`config.mk`:
```
export PLATFORM = asap7
export DESIGN_NAME = vga_pattern_ctrl
export DESIGN_NICKNAME = d
export VERILOG_FILES = /design/src/rtl/vga_timing_pkg.sv /design/src/rtl/vga_sync_counter.sv /design/src/rtl/vga_pattern_ctrl.sv
export SDC_FILE = /design/constraint.sdc
export NUM_CORES = 1
export LEC_CHECK = 0
export BUFFER_PORTS_ARGS = -buffer_cell BUFx2_ASAP7_75t_R
export CORE_ASPECT_RATIO = 1.2
export CORE_MARGIN = 1
export CORE_UTILIZATION = 45
export CORNER = TC
export DETAILED_ROUTE_END_ITERATION = 8
export PLACE_DENSITY_LB_ADDON = 0.08
export SETUP_SLACK_MARGIN = 15.0
export SLEW_MARGIN = 25
export SYNTH_ARGS = -nofsm -noshare
export SYNTH_HDL_FRONTEND = slang
export SYNTH_SLANG_ARGS = --single-unit
```
`constraint.sdc`:
```
# times in ps, capacitances in fF
create_clock -name iVGA_CLK -period 990 [get_ports iVGA_CLK]
set_input_delay 198 -clock iVGA_CLK [delete_from_list [all_inputs] [get_ports iVGA_CLK]]
set_output_delay 198 -clock iVGA_CLK [all_outputs]
set_load 1 [all_outputs]
```
`src/rtl/vga_timing_pkg.sv`:
```
// vga_timing_pkg: mode encodings, colour-bar table and width helper shared by the VGA pattern block.
package vga_timing_pkg;
  typedef enum logic [1:0] {
    MODE_SOLID = 2'd0,
    MODE_BARS  = 2'd1,
    MODE_CHECK = 2'd2,
    MODE_GRAD  = 2'd3
  } mode_e;
  // {R,G,B} on/off flags; entry 0 is the leftmost bar (white .. black)
  localparam logic [7:0][2:0] BAR_LUT = {3'b000, 3'b001, 3'b100, 3'b101, 3'b010, 3'b011, 3'b110, 3'b111};
  function automatic int clog2w(input int n);
    return n < 2 ? 1 : $clog2(n);
  endfunction
endpackage

```
`src/rtl/vga_sync_counter.sv`:
```
// vga_sync_counter: h/v raster counters with region decode and raw active/sync/frame-start flags.
// Counters hold at (0,0) for one cycle after reset so the first frame starts on a clean edge.
module vga_sync_counter
  import vga_timing_pkg::*;
#(
  parameter int H_ACTIVE = 640,
  parameter int H_FP = 16,
  parameter int H_SYNC = 96,
  parameter int H_BP = 48,
  parameter int V_ACTIVE = 480,
  parameter int V_FP = 10,
  parameter int V_SYNC = 2,
  parameter int V_BP = 33,
  localparam int H_TOTAL = H_ACTIVE + H_FP + H_SYNC + H_BP,
  localparam int V_TOTAL = V_ACTIVE + V_FP + V_SYNC + V_BP,
  localparam int HW = clog2w(H_TOTAL),
  localparam int VW = clog2w(V_TOTAL)
) (
  input  logic          clk_i,
  input  logic          rst_ni,
  output logic [HW-1:0] h_o,
  output logic [VW-1:0] v_o,
  output logic          run_o,
  output logic          h_last_o,
  output logic          active_o,
  output logic          hs_o,
  output logic          vs_o,
  output logic          origin_o
);
  logic [HW-1:0] h_q, h_d;
  logic [VW-1:0] v_q, v_d;
  logic run_q, v_last;
  always_comb begin
    h_last_o = h_q == HW'(H_TOTAL - 1);
    v_last = v_q == VW'(V_TOTAL - 1);
    h_d = !run_q ? h_q : h_last_o ? '0 : h_q + 1'b1;
    v_d = !run_q || !h_last_o ? v_q : v_last ? '0 : v_q + 1'b1;
  end
  always_ff @(posedge clk_i) begin
    if (!rst_ni) begin
      run_q <= 1'b0;
      h_q <= '0;
      v_q <= '0;
    end else begin
      run_q <= 1'b1;
      h_q <= h_d;
      v_q <= v_d;
    end
  end
  assign h_o = h_q;
  assign v_o = v_q;
  assign run_o = run_q;
  assign active_o = h_q < HW'(H_ACTIVE) && v_q < VW'(V_ACTIVE);
  assign hs_o = h_q >= HW'(H_ACTIVE + H_FP) && h_q < HW'(H_ACTIVE + H_FP + H_SYNC);
  assign vs_o = v_q >= VW'(V_ACTIVE + V_FP) && v_q < VW'(V_ACTIVE + V_FP + V_SYNC);
  assign origin_o = run_q && h_q == '0 && v_q == '0;
endmodule

```
`src/rtl/vga_pattern_ctrl.sv`:
```
// vga_pattern_ctrl: programmable VGA timing generator with a four-mode test-pattern engine.
// Mode and solid colour are latched at pixel (0,0) so a frame never mixes patterns.
module vga_pattern_ctrl
  import vga_timing_pkg::*;
#(
  parameter int H_ACTIVE = 640,
  parameter int H_FP = 16,
  parameter int H_SYNC = 96,
  parameter int H_BP = 48,
  parameter int V_ACTIVE = 480,
  parameter int V_FP = 10,
  parameter int V_SYNC = 2,
  parameter int V_BP = 33,
  parameter bit HS_POL = 1'b0,
  parameter bit VS_POL = 1'b0,
  parameter int COLOR_W = 8,
  parameter int CHECK_LOG2 = 5,
  localparam int XW = clog2w(H_ACTIVE),
  localparam int YW = clog2w(V_ACTIVE)
) (
  input  logic                 iVGA_CLK,
  input  logic                 iRST_n,
  input  logic [1:0]           iMODE,
  input  logic [3*COLOR_W-1:0] iSOLID_RGB,
  output logic                 oHS,
  output logic                 oVS,
  output logic                 oBLANK_n,
  output logic [XW-1:0]        oX,
  output logic [YW-1:0]        oY,
  output logic                 oFRAME_START,
  output logic [7:0]           oFRAME_CNT,
  output logic [COLOR_W-1:0]   r_data,
  output logic [COLOR_W-1:0]   g_data,
  output logic [COLOR_W-1:0]   b_data
);
  localparam int HW = clog2w(H_ACTIVE + H_FP + H_SYNC + H_BP);
  localparam int VW = clog2w(V_ACTIVE + V_FP + V_SYNC + V_BP);
  localparam int BAR_W = H_ACTIVE / 8;
  localparam int BW = clog2w(BAR_W);
  if (H_ACTIVE < 8 || H_FP < 1 || H_SYNC < 1 || H_BP < 1 || V_ACTIVE < 1 || V_FP < 1 ||
      V_SYNC < 1 || V_BP < 1 || COLOR_W < 1 || CHECK_LOG2 < 0) begin : g_bad_params
    $fatal(1, "vga_pattern_ctrl: illegal parameter set");
  end
  logic [HW-1:0] h;
  logic [VW-1:0] v;
  logic run, h_last, active, hs, vs, origin;
  vga_sync_counter #(
    .H_ACTIVE(H_ACTIVE), .H_FP(H_FP), .H_SYNC(H_SYNC), .H_BP(H_BP),
    .V_ACTIVE(V_ACTIVE), .V_FP(V_FP), .V_SYNC(V_SYNC), .V_BP(V_BP)
  ) u_cnt (
    .clk_i(iVGA_CLK),
    .rst_ni(iRST_n),
    .h_o(h),
    .v_o(v),
    .run_o(run),
    .h_last_o(h_last),
    .active_o(active),
    .hs_o(hs),
    .vs_o(vs),
    .origin_o(origin)
  );
  mode_e mode_q, mode_c;
  logic [3*COLOR_W-1:0] solid_q, solid_c, rgb_q, rgb_c;
  logic [7:0] fcnt_q, fcnt_d;
  logic [2:0] bidx_q, bidx_d, bar_c;
  logic [BW-1:0] bpix_q, bpix_d;
  logic [XW-1:0] x_q, x_c;
  logic [YW-1:0] y_q, y_c;
  logic seen_q, hs_q, vs_q, blank_q, fs_q, chk_c, bar_end;
  always_comb begin
    mode_c = origin ? mode_e'(iMODE) : mode_q;
    solid_c = origin ? iSOLID_RGB : solid_q;
    fcnt_d = origin && seen_q ? fcnt_q + 8'd1 : fcnt_q;
    bar_end = bpix_q == BW'(BAR_W - 1);
    bpix_d = h_last || bar_end ? '0 : bpix_q + 1'b1;
    bidx_d = h_last ? 3'd0 : bar_end && bidx_q != 3'd7 ? bidx_q + 3'd1 : bidx_q;
    x_c = active ? XW'(h) : '0;
    y_c = active ? YW'(v) : '0;
    chk_c = 1'((32'(x_c) ^ 32'(y_c)) >> CHECK_LOG2);
    bar_c = BAR_LUT[bidx_q];
    rgb_c = !active ? '0 :
            mode_c == MODE_SOLID ? solid_c :
            mode_c == MODE_BARS ? {{COLOR_W{bar_c[2]}}, {COLOR_W{bar_c[1]}}, {COLOR_W{bar_c[0]}}} :
            mode_c == MODE_CHECK ? {(3*COLOR_W){~chk_c}} :
            {COLOR_W'(x_c), COLOR_W'(y_c), COLOR_W'(fcnt_d)};
  end
  always_ff @(posedge iVGA_CLK) begin
    if (!iRST_n) begin
      mode_q <= MODE_SOLID;
      solid_q <= '0;
      seen_q <= 1'b0;
      fcnt_q <= '0;
      bidx_q <= '0;
      bpix_q <= '0;
      hs_q <= !HS_POL;
      vs_q <= !VS_POL;
      blank_q <= 1'b0;
      x_q <= '0;
      y_q <= '0;
      fs_q <= 1'b0;
      rgb_q <= '0;
    end else if (run) begin
      mode_q <= mode_c;
      solid_q <= solid_c;
      seen_q <= seen_q | origin;
      fcnt_q <= fcnt_d;
      bidx_q <= bidx_d;
      bpix_q <= bpix_d;
      hs_q <= hs ? HS_POL : !HS_POL;
      vs_q <= vs ? VS_POL : !VS_POL;
      blank_q <= active;
      x_q <= x_c;
      y_q <= y_c;
      fs_q <= origin;
      rgb_q <= rgb_c;
    end
  end
  assign oHS = hs_q;
  assign oVS = vs_q;
  assign oBLANK_n = blank_q;
  assign oX = x_q;
  assign oY = y_q;
  assign oFRAME_START = fs_q;
  assign oFRAME_CNT = fcnt_q;
  assign {r_data, g_data, b_data} = rgb_q;
endmodule

```
* Word-level counts from Yosys, hierarchy flattened
Memory sizes are Yosys's and may differ from the RTL's. A register that Yosys moved wholly into a read port is not among the register bits. Index checks and enable logic that the tools add are counted.
Word-level totals: bits in read-only memories 24, register bits after elaboration 113, output and inout port bits 55, memories 1
Cells by class: add/subtract/negate cells 5, muxes and demuxes 20, bitwise gates (word level) 3, order comparisons 7, equality and inequality tests 6, reductions and logical operators 16
Memories:
- (name not given) | depth 8, width 3, read ports 1, clocked after Yosys merged registers in 1, wr ports 0, line vga_pattern_ctrl.sv:80 | bar_c = BAR_LUT[bidx_q];
Operators by type and width (number):
- 2-to-1 mux 24 bit | 5
- 2-to-1 mux 10 bit | 3
- adder 10 x 1 -> 10 bit, second input constant | 2
- == test 10 bit, second input constant | 2
- logical NOT 10 bit | 2
- < comparator 10 bit, second input constant | 2
- < comparator 10 x 9 -> 1 bit, second input constant | 2
- 2-to-1 mux 3 bit | 5
- greater-or-equal comparator 10 bit, second input constant | 1
- greater-or-equal comparator 10 x 9 -> 1 bit, second input constant | 1
- 2-to-1 mux 9 bit | 1
- adder 8 x 1 -> 8 bit, second input constant | 1
- 2-to-1 mux 8 bit | 1
- adder 7 x 1 -> 7 bit, second input constant | 1
- == test 7 bit, second input constant | 1
- logical AND 1 bit | 7
- 2-to-1 mux 7 bit | 1
- XOR 6 bit | 1
- < comparator 3 x 4 -> 1 bit, second input constant | 1
- adder 3 x 1 -> 3 bit, second input constant | 1
- 2-to-1 mux 1 bit | 3
- != test 3 bit, second input constant | 1
- == test 2 x 1 -> 1 bit, second input constant | 1
- == test 2 bit, second input constant | 1
- 8 further kinds | 10

* Logic depth before layout (Yosys ltp)
depth in word-level cells 9, mapped depth 10, depth with buffers taken out 7

* By module
From an unflattened synthesis, not the netlist that was laid out.
Unflattened totals: cell total of the unflattened synthesis 693, area total of the unflattened synthesis 87.057 µm²
By module, submodules not included:
- vga_pattern_ctrl | times used 1, sequential area each 27.702 µm², area an instance 68.613 µm², cells each 541
- vga_sync_counter | times used 1, sequential area each 6.124 µm², area an instance 18.444 µm², cells each 152

* Least setup slack after synthesis
OpenSTA, ideal clock, no wires.
path kind in2reg, start point input iMODE[0], end point register rgb_q[14], library setup time 6.3 ps, setup slack 603.9 ps, stages 7, arrival 379.8 ps, required time 983.7 ps, path through XOR2x2 AND4x1 AOI21x1 AND2x2 BUFx2 AO21x1 AO32x1
On the way: longest elaborated chain between the ends 6, elaborated cells on any way between the ends 8
Ends and longest elaborated chain:
- from (decl) | line vga_pattern_ctrl.sv:23 | input logic [1:0] iMODE,
- 2-to-1 mux 2 bit * | line vga_pattern_ctrl.sv:71 | mode_c = origin ? mode_e'(iMODE) : mode_q;
- == test 2 bit | line vga_pattern_ctrl.sv:84 | mode_c == MODE_CHECK ? {(3*COLOR_W){~chk_c}} :
- 2-to-1 mux 24 bit | line vga_pattern_ctrl.sv:84
- 2-to-1 mux 24 bit | line vga_pattern_ctrl.sv:83 | mode_c == MODE_BARS ? {{COLOR_W{bar_c[2]}}, {COLOR_W{bar_c[1]}}, {COLOR_W{bar_c[0]}}} :
- 2-to-1 mux 24 bit * | line vga_pattern_ctrl.sv:82 | mode_c == MODE_SOLID ? solid_c :
- 2-to-1 mux 24 bit * | line vga_pattern_ctrl.sv:81 | rgb_c = !active ? '0 :
- to (signal assigned) | line vga_pattern_ctrl.sv:115 | rgb_q <= rgb_c;
- to (decl) | line vga_pattern_ctrl.sv:63 | logic [3*COLOR_W-1:0] solid_q, solid_c, rgb_q, rgb_c;
Mark *: on every way between the ends. The rest lies on a longest branch, timed or not. A chain may end at the register's enable or synchronous reset.

* Worst setup path in the final report
start point register u_cnt.run_q (netlist: u_cnt.run_o), end point register rgb_q[1]
On the way: longest elaborated chain between the ends 8, elaborated cells on any way between the ends 13
Ends and longest elaborated chain:
- from (decl) | line vga_sync_counter.sv:32 | logic run_q, v_last;
- from (signal assigned) | line vga_sync_counter.sv:41 | run_q <= 1'b0;
- from (signal assigned) | line vga_sync_counter.sv:45 | run_q <= 1'b1;
- logical AND 1 bit (2 in a row) | line vga_sync_counter.sv:56 | assign origin_o = run_q && h_q == '0 && v_q == '0;
- 2-to-1 mux 2 bit / logical AND 1 bit (equally long branches) | line vga_pattern_ctrl.sv:71, vga_pattern_ctrl.sv:73
- == test 2 bit / 2-to-1 mux 8 bit (equally long branches) | line vga_pattern_ctrl.sv:84, vga_pattern_ctrl.sv:73
- 2-to-1 mux 24 bit | line vga_pattern_ctrl.sv:84
- 2-to-1 mux 24 bit | line vga_pattern_ctrl.sv:83
- 2-to-1 mux 24 bit | line vga_pattern_ctrl.sv:82
- 2-to-1 mux 24 bit | line vga_pattern_ctrl.sv:81
Parallel ways exist; a longest one is shown, timed or not.

==> results.toml <==
[timing]
finalClockSkew_ps = 4.90
final.period_utilization = 0.503
finalWorstSetupSlack_ps = 492
fin_crit_ps = 498
clock.fmax_mhz = 2010
tightest_slew_ps = 164
drv_slew = 0
final_hold_viol_count = 0
setup_tns_ps = 0
setup_viol = 0
rsz0062_at_grt = "false"
slew_headroom = 0.489

[setup_path]
r2r-start = "u_cnt.run_o"
r2r-end = "rgb_q[1]"
cp_data_arrival_time_ps = 566
r2r_cells = 8
critPathRequiredTime_ps = 1058
reg2reg_slack_ps = 492
critical_path_class = "reg2reg"
worstPathMaxFanout = 36
cp-end-kind = "register"
critPathLaunchType = "register"

[cts]
h-tree-depth = 4
clk_latency_ps = 83
clock-sinks = 116
ctsLongestPathBuffers = 2
path_clk_slew_ps = 14
cts_resized = 0
cts_inserted_buffers = 17
cts_setup_buffers = 0
root_buffer = "BUFx4"
cts_tree = "done"
hold_buffers = 0

[final_layout]
nFillCells = 953
diodes = 0
seqCellArea_sq_um = 33.8
area_growth_pct = 15.1
drive_above_1_share = 0.322
nNetsFinal = 732
multiInputGateArea_sq_um = 38.5

[worst_hold_path]
hold_path.startpoint = "bidx_q[2]"
hold-path-cell-count = 1
min_path_type = "reg2reg"
min_to = "bidx_q[2]"

[synthesis]
avgSynthCellArea_sq_um = 0.124
synth.distinct_cells = 30
syn_inst = 640
syn_nets = 668
ys_seq_elements = 116
yosysWarnings = 1
synthesis.area_sq_um = 79.4
yosysSeqAreaShare = 0.426

[drt]
wl_m3_um = 759
viasPerCell = 6.82
first_pass_iters = 4
drc = 0
wl_m2_um = 691
wl_m4_um = 147
avgRoutedWirePerCell_um = 2.00
drtIter0Drc = 120
highest-signal-layer = "M5"
ant_nets = 0
wl_mm = 1.65
vias = 5616

[run_status]
status = "complete, no violations"

[global_route]
overflow = 0
grt_pass1_wl_mm = 2.64
grtUsageTotal = 0.0873
first_global_vias = 5381
grt_max_degree = 59

[die]
core_area_sq_um = 173
die-area_sq_um = 234
fp.dieH_um = 16.5
num_rows = 53
num_io_pins = 83
die_w_um = 14.1
start_util = 0.458

[power]
p_leak_nw = 85.6
peakVddDrop_mv = 1.17
power_density_mw_per_mm2 = 4060

[run]
drv_cap = 0

[placed_design]
dp_hpwl_mm = 1.18
place_ws_ps = 492
io_buffers = 82
gp_congestion = 0.562
[Yosys cell counts]
master,count,share of area
AOI21x1,7,0.010
BUFx4f,1,0.0015
AOI211x1,1,0.0022
DFFHQNx1,116,0.43
OA21x2,26,0.033
OA211x2,7,0.010
BUFx3,3,0.0033
NAND3x1,2,0.0040
OR5x1,3,0.0044
XOR2x2,6,0.012
AND2x2,28,0.031
BUFx2,39,0.036
AND4x1,11,0.014
NOR3x1,1,0.0020
OA22x2,3,0.0055
OR2x2,33,0.036
AO21x1,51,0.056
OAI21x1,10,0.015
AO221x1,1,0.0018
OR3x1,37,0.041
XNOR2x2,8,0.016
OR4x1,13,0.017
AO22x1,1,0.0017
AO32x1,25,0.037
INVx1,88,0.049
AND3x1,48,0.053
NAND2x1,43,0.047
XNOR2x1,2,0.0044
AND5x1,2,0.0029
NOR2x1,24,0.026
[sequential cells by signal, indices dropped and copies added (netlist names)]
register	flops
rgb_q	24
solid_q	24
oX	10
u_cnt.h_o	10
u_cnt.v_o	10
oY	9
oFRAME_CNT	8
bpix_q	7
bar_c	3
bidx_q	3
mode_q	2
oBLANK_n	1
oFRAME_START	1
oHS	1
oVS	1
seen_q	1
u_cnt.run_o	1
[worst max-delay path: stages, from the launching register on]
cell      delay, ps
DFFHQNx1         48
BUFx3            46
INVx1            98
AND5x1           77
NAND3x1          31
AOI21x1          83
AO21x1           36
OA211x2          27
AO21x1           16
[worst max-delay path by stage]
stage                            from   endpoint  slack, ps  cells after the start
after detailed placement  u_cnt.run_o   rgb_q[1]        492                      8
after CTS                 u_cnt.run_o   rgb_q[1]        494                      8
final                     u_cnt.run_o   rgb_q[1]        492                      8
after global routing      u_cnt.run_o   rgb_q[1]        467                      8
after global placement    u_cnt.run_o   rgb_q[4]        480                      8
after floorplan              iMODE[0]  rgb_q[14]        604                      7
[placed cells by master, fill, tap and decap left out, drive strengths merged]
cell	Yosys	routed
OR5	3	3
OA21	26	26
NOR3	1	1
AO21	51	51
NAND3	2	2
AND5	2	2
OAI21	10	10
OA22	3	3
AO22	1	1
OR4	13	13
AO32	25	25
DFFHQN	116	116
AND4	11	11
AND3	48	48
INV	88	92
OR2	33	33
NAND2	43	43
OR3	37	37
AOI21	7	7
NOR2	24	24
BUF	43	116
XNOR2	10	10
OA211	7	7
AND2	28	28
XOR2	6	6
AOI211	1	1
AO221	1	1
[cells by family (layout without fill, tap and decap cells)]
group / count (synthesis) / after routing / share of synthesized area
flops: 116 / 116 / 0.426
buf+inv: 131 / 208 / 0.0891
compound gates: 132 / 132 / 0.173
simple gates: 245 / 245 / 0.279
xor+xnor: 16 / 16 / 0.0327
[area by class of cell]
type                            count  area share
Clock inverter                      4     0.00351
Sequential cell                   116       0.370
Clock buffer                       28      0.0564
Timing Repair Buffer               88      0.0725
Tap cell                          106      0.0338
Multi-Input combinational cell    393       0.421
Inverter                           88      0.0422
[per-layer routing]
layer | GRT usage | vias up
M7 | 0 | -
M4 | 0.0301 | 52
M6 | 0 | 0
M1 | - | 2273
M3 | 0.162 | 276
M5 | 0.0282 | 0
M2 | 0.210 | 3015
[where the power goes]
part	switching [mW]	internal (mW)	leakage [nW]	total, mW
clock network	0.0583	0.106	7.84	0.164
registers	0.00406	0.151	25.8	0.155
logic	0.0261	0.0248	52.0	0.0510
total	0.0885	0.282	85.6	0.371
[metrics by stage]
stage               instance area, sq um  hold WS [ps]  power [mW]  cells   util
floorplan                           79.4          54.6       0.200    640      -
global placement                    85.6          56.9       0.210    789  0.494
detailed placement                  85.8          57.2       0.211    791  0.496
CTS                                 91.3          57.9       0.372    823  0.528
global route                        91.3          59.3       0.380    823  0.528
finish                              91.3          59.0       0.371    823  0.528
(Power assumes the default switching activity.)
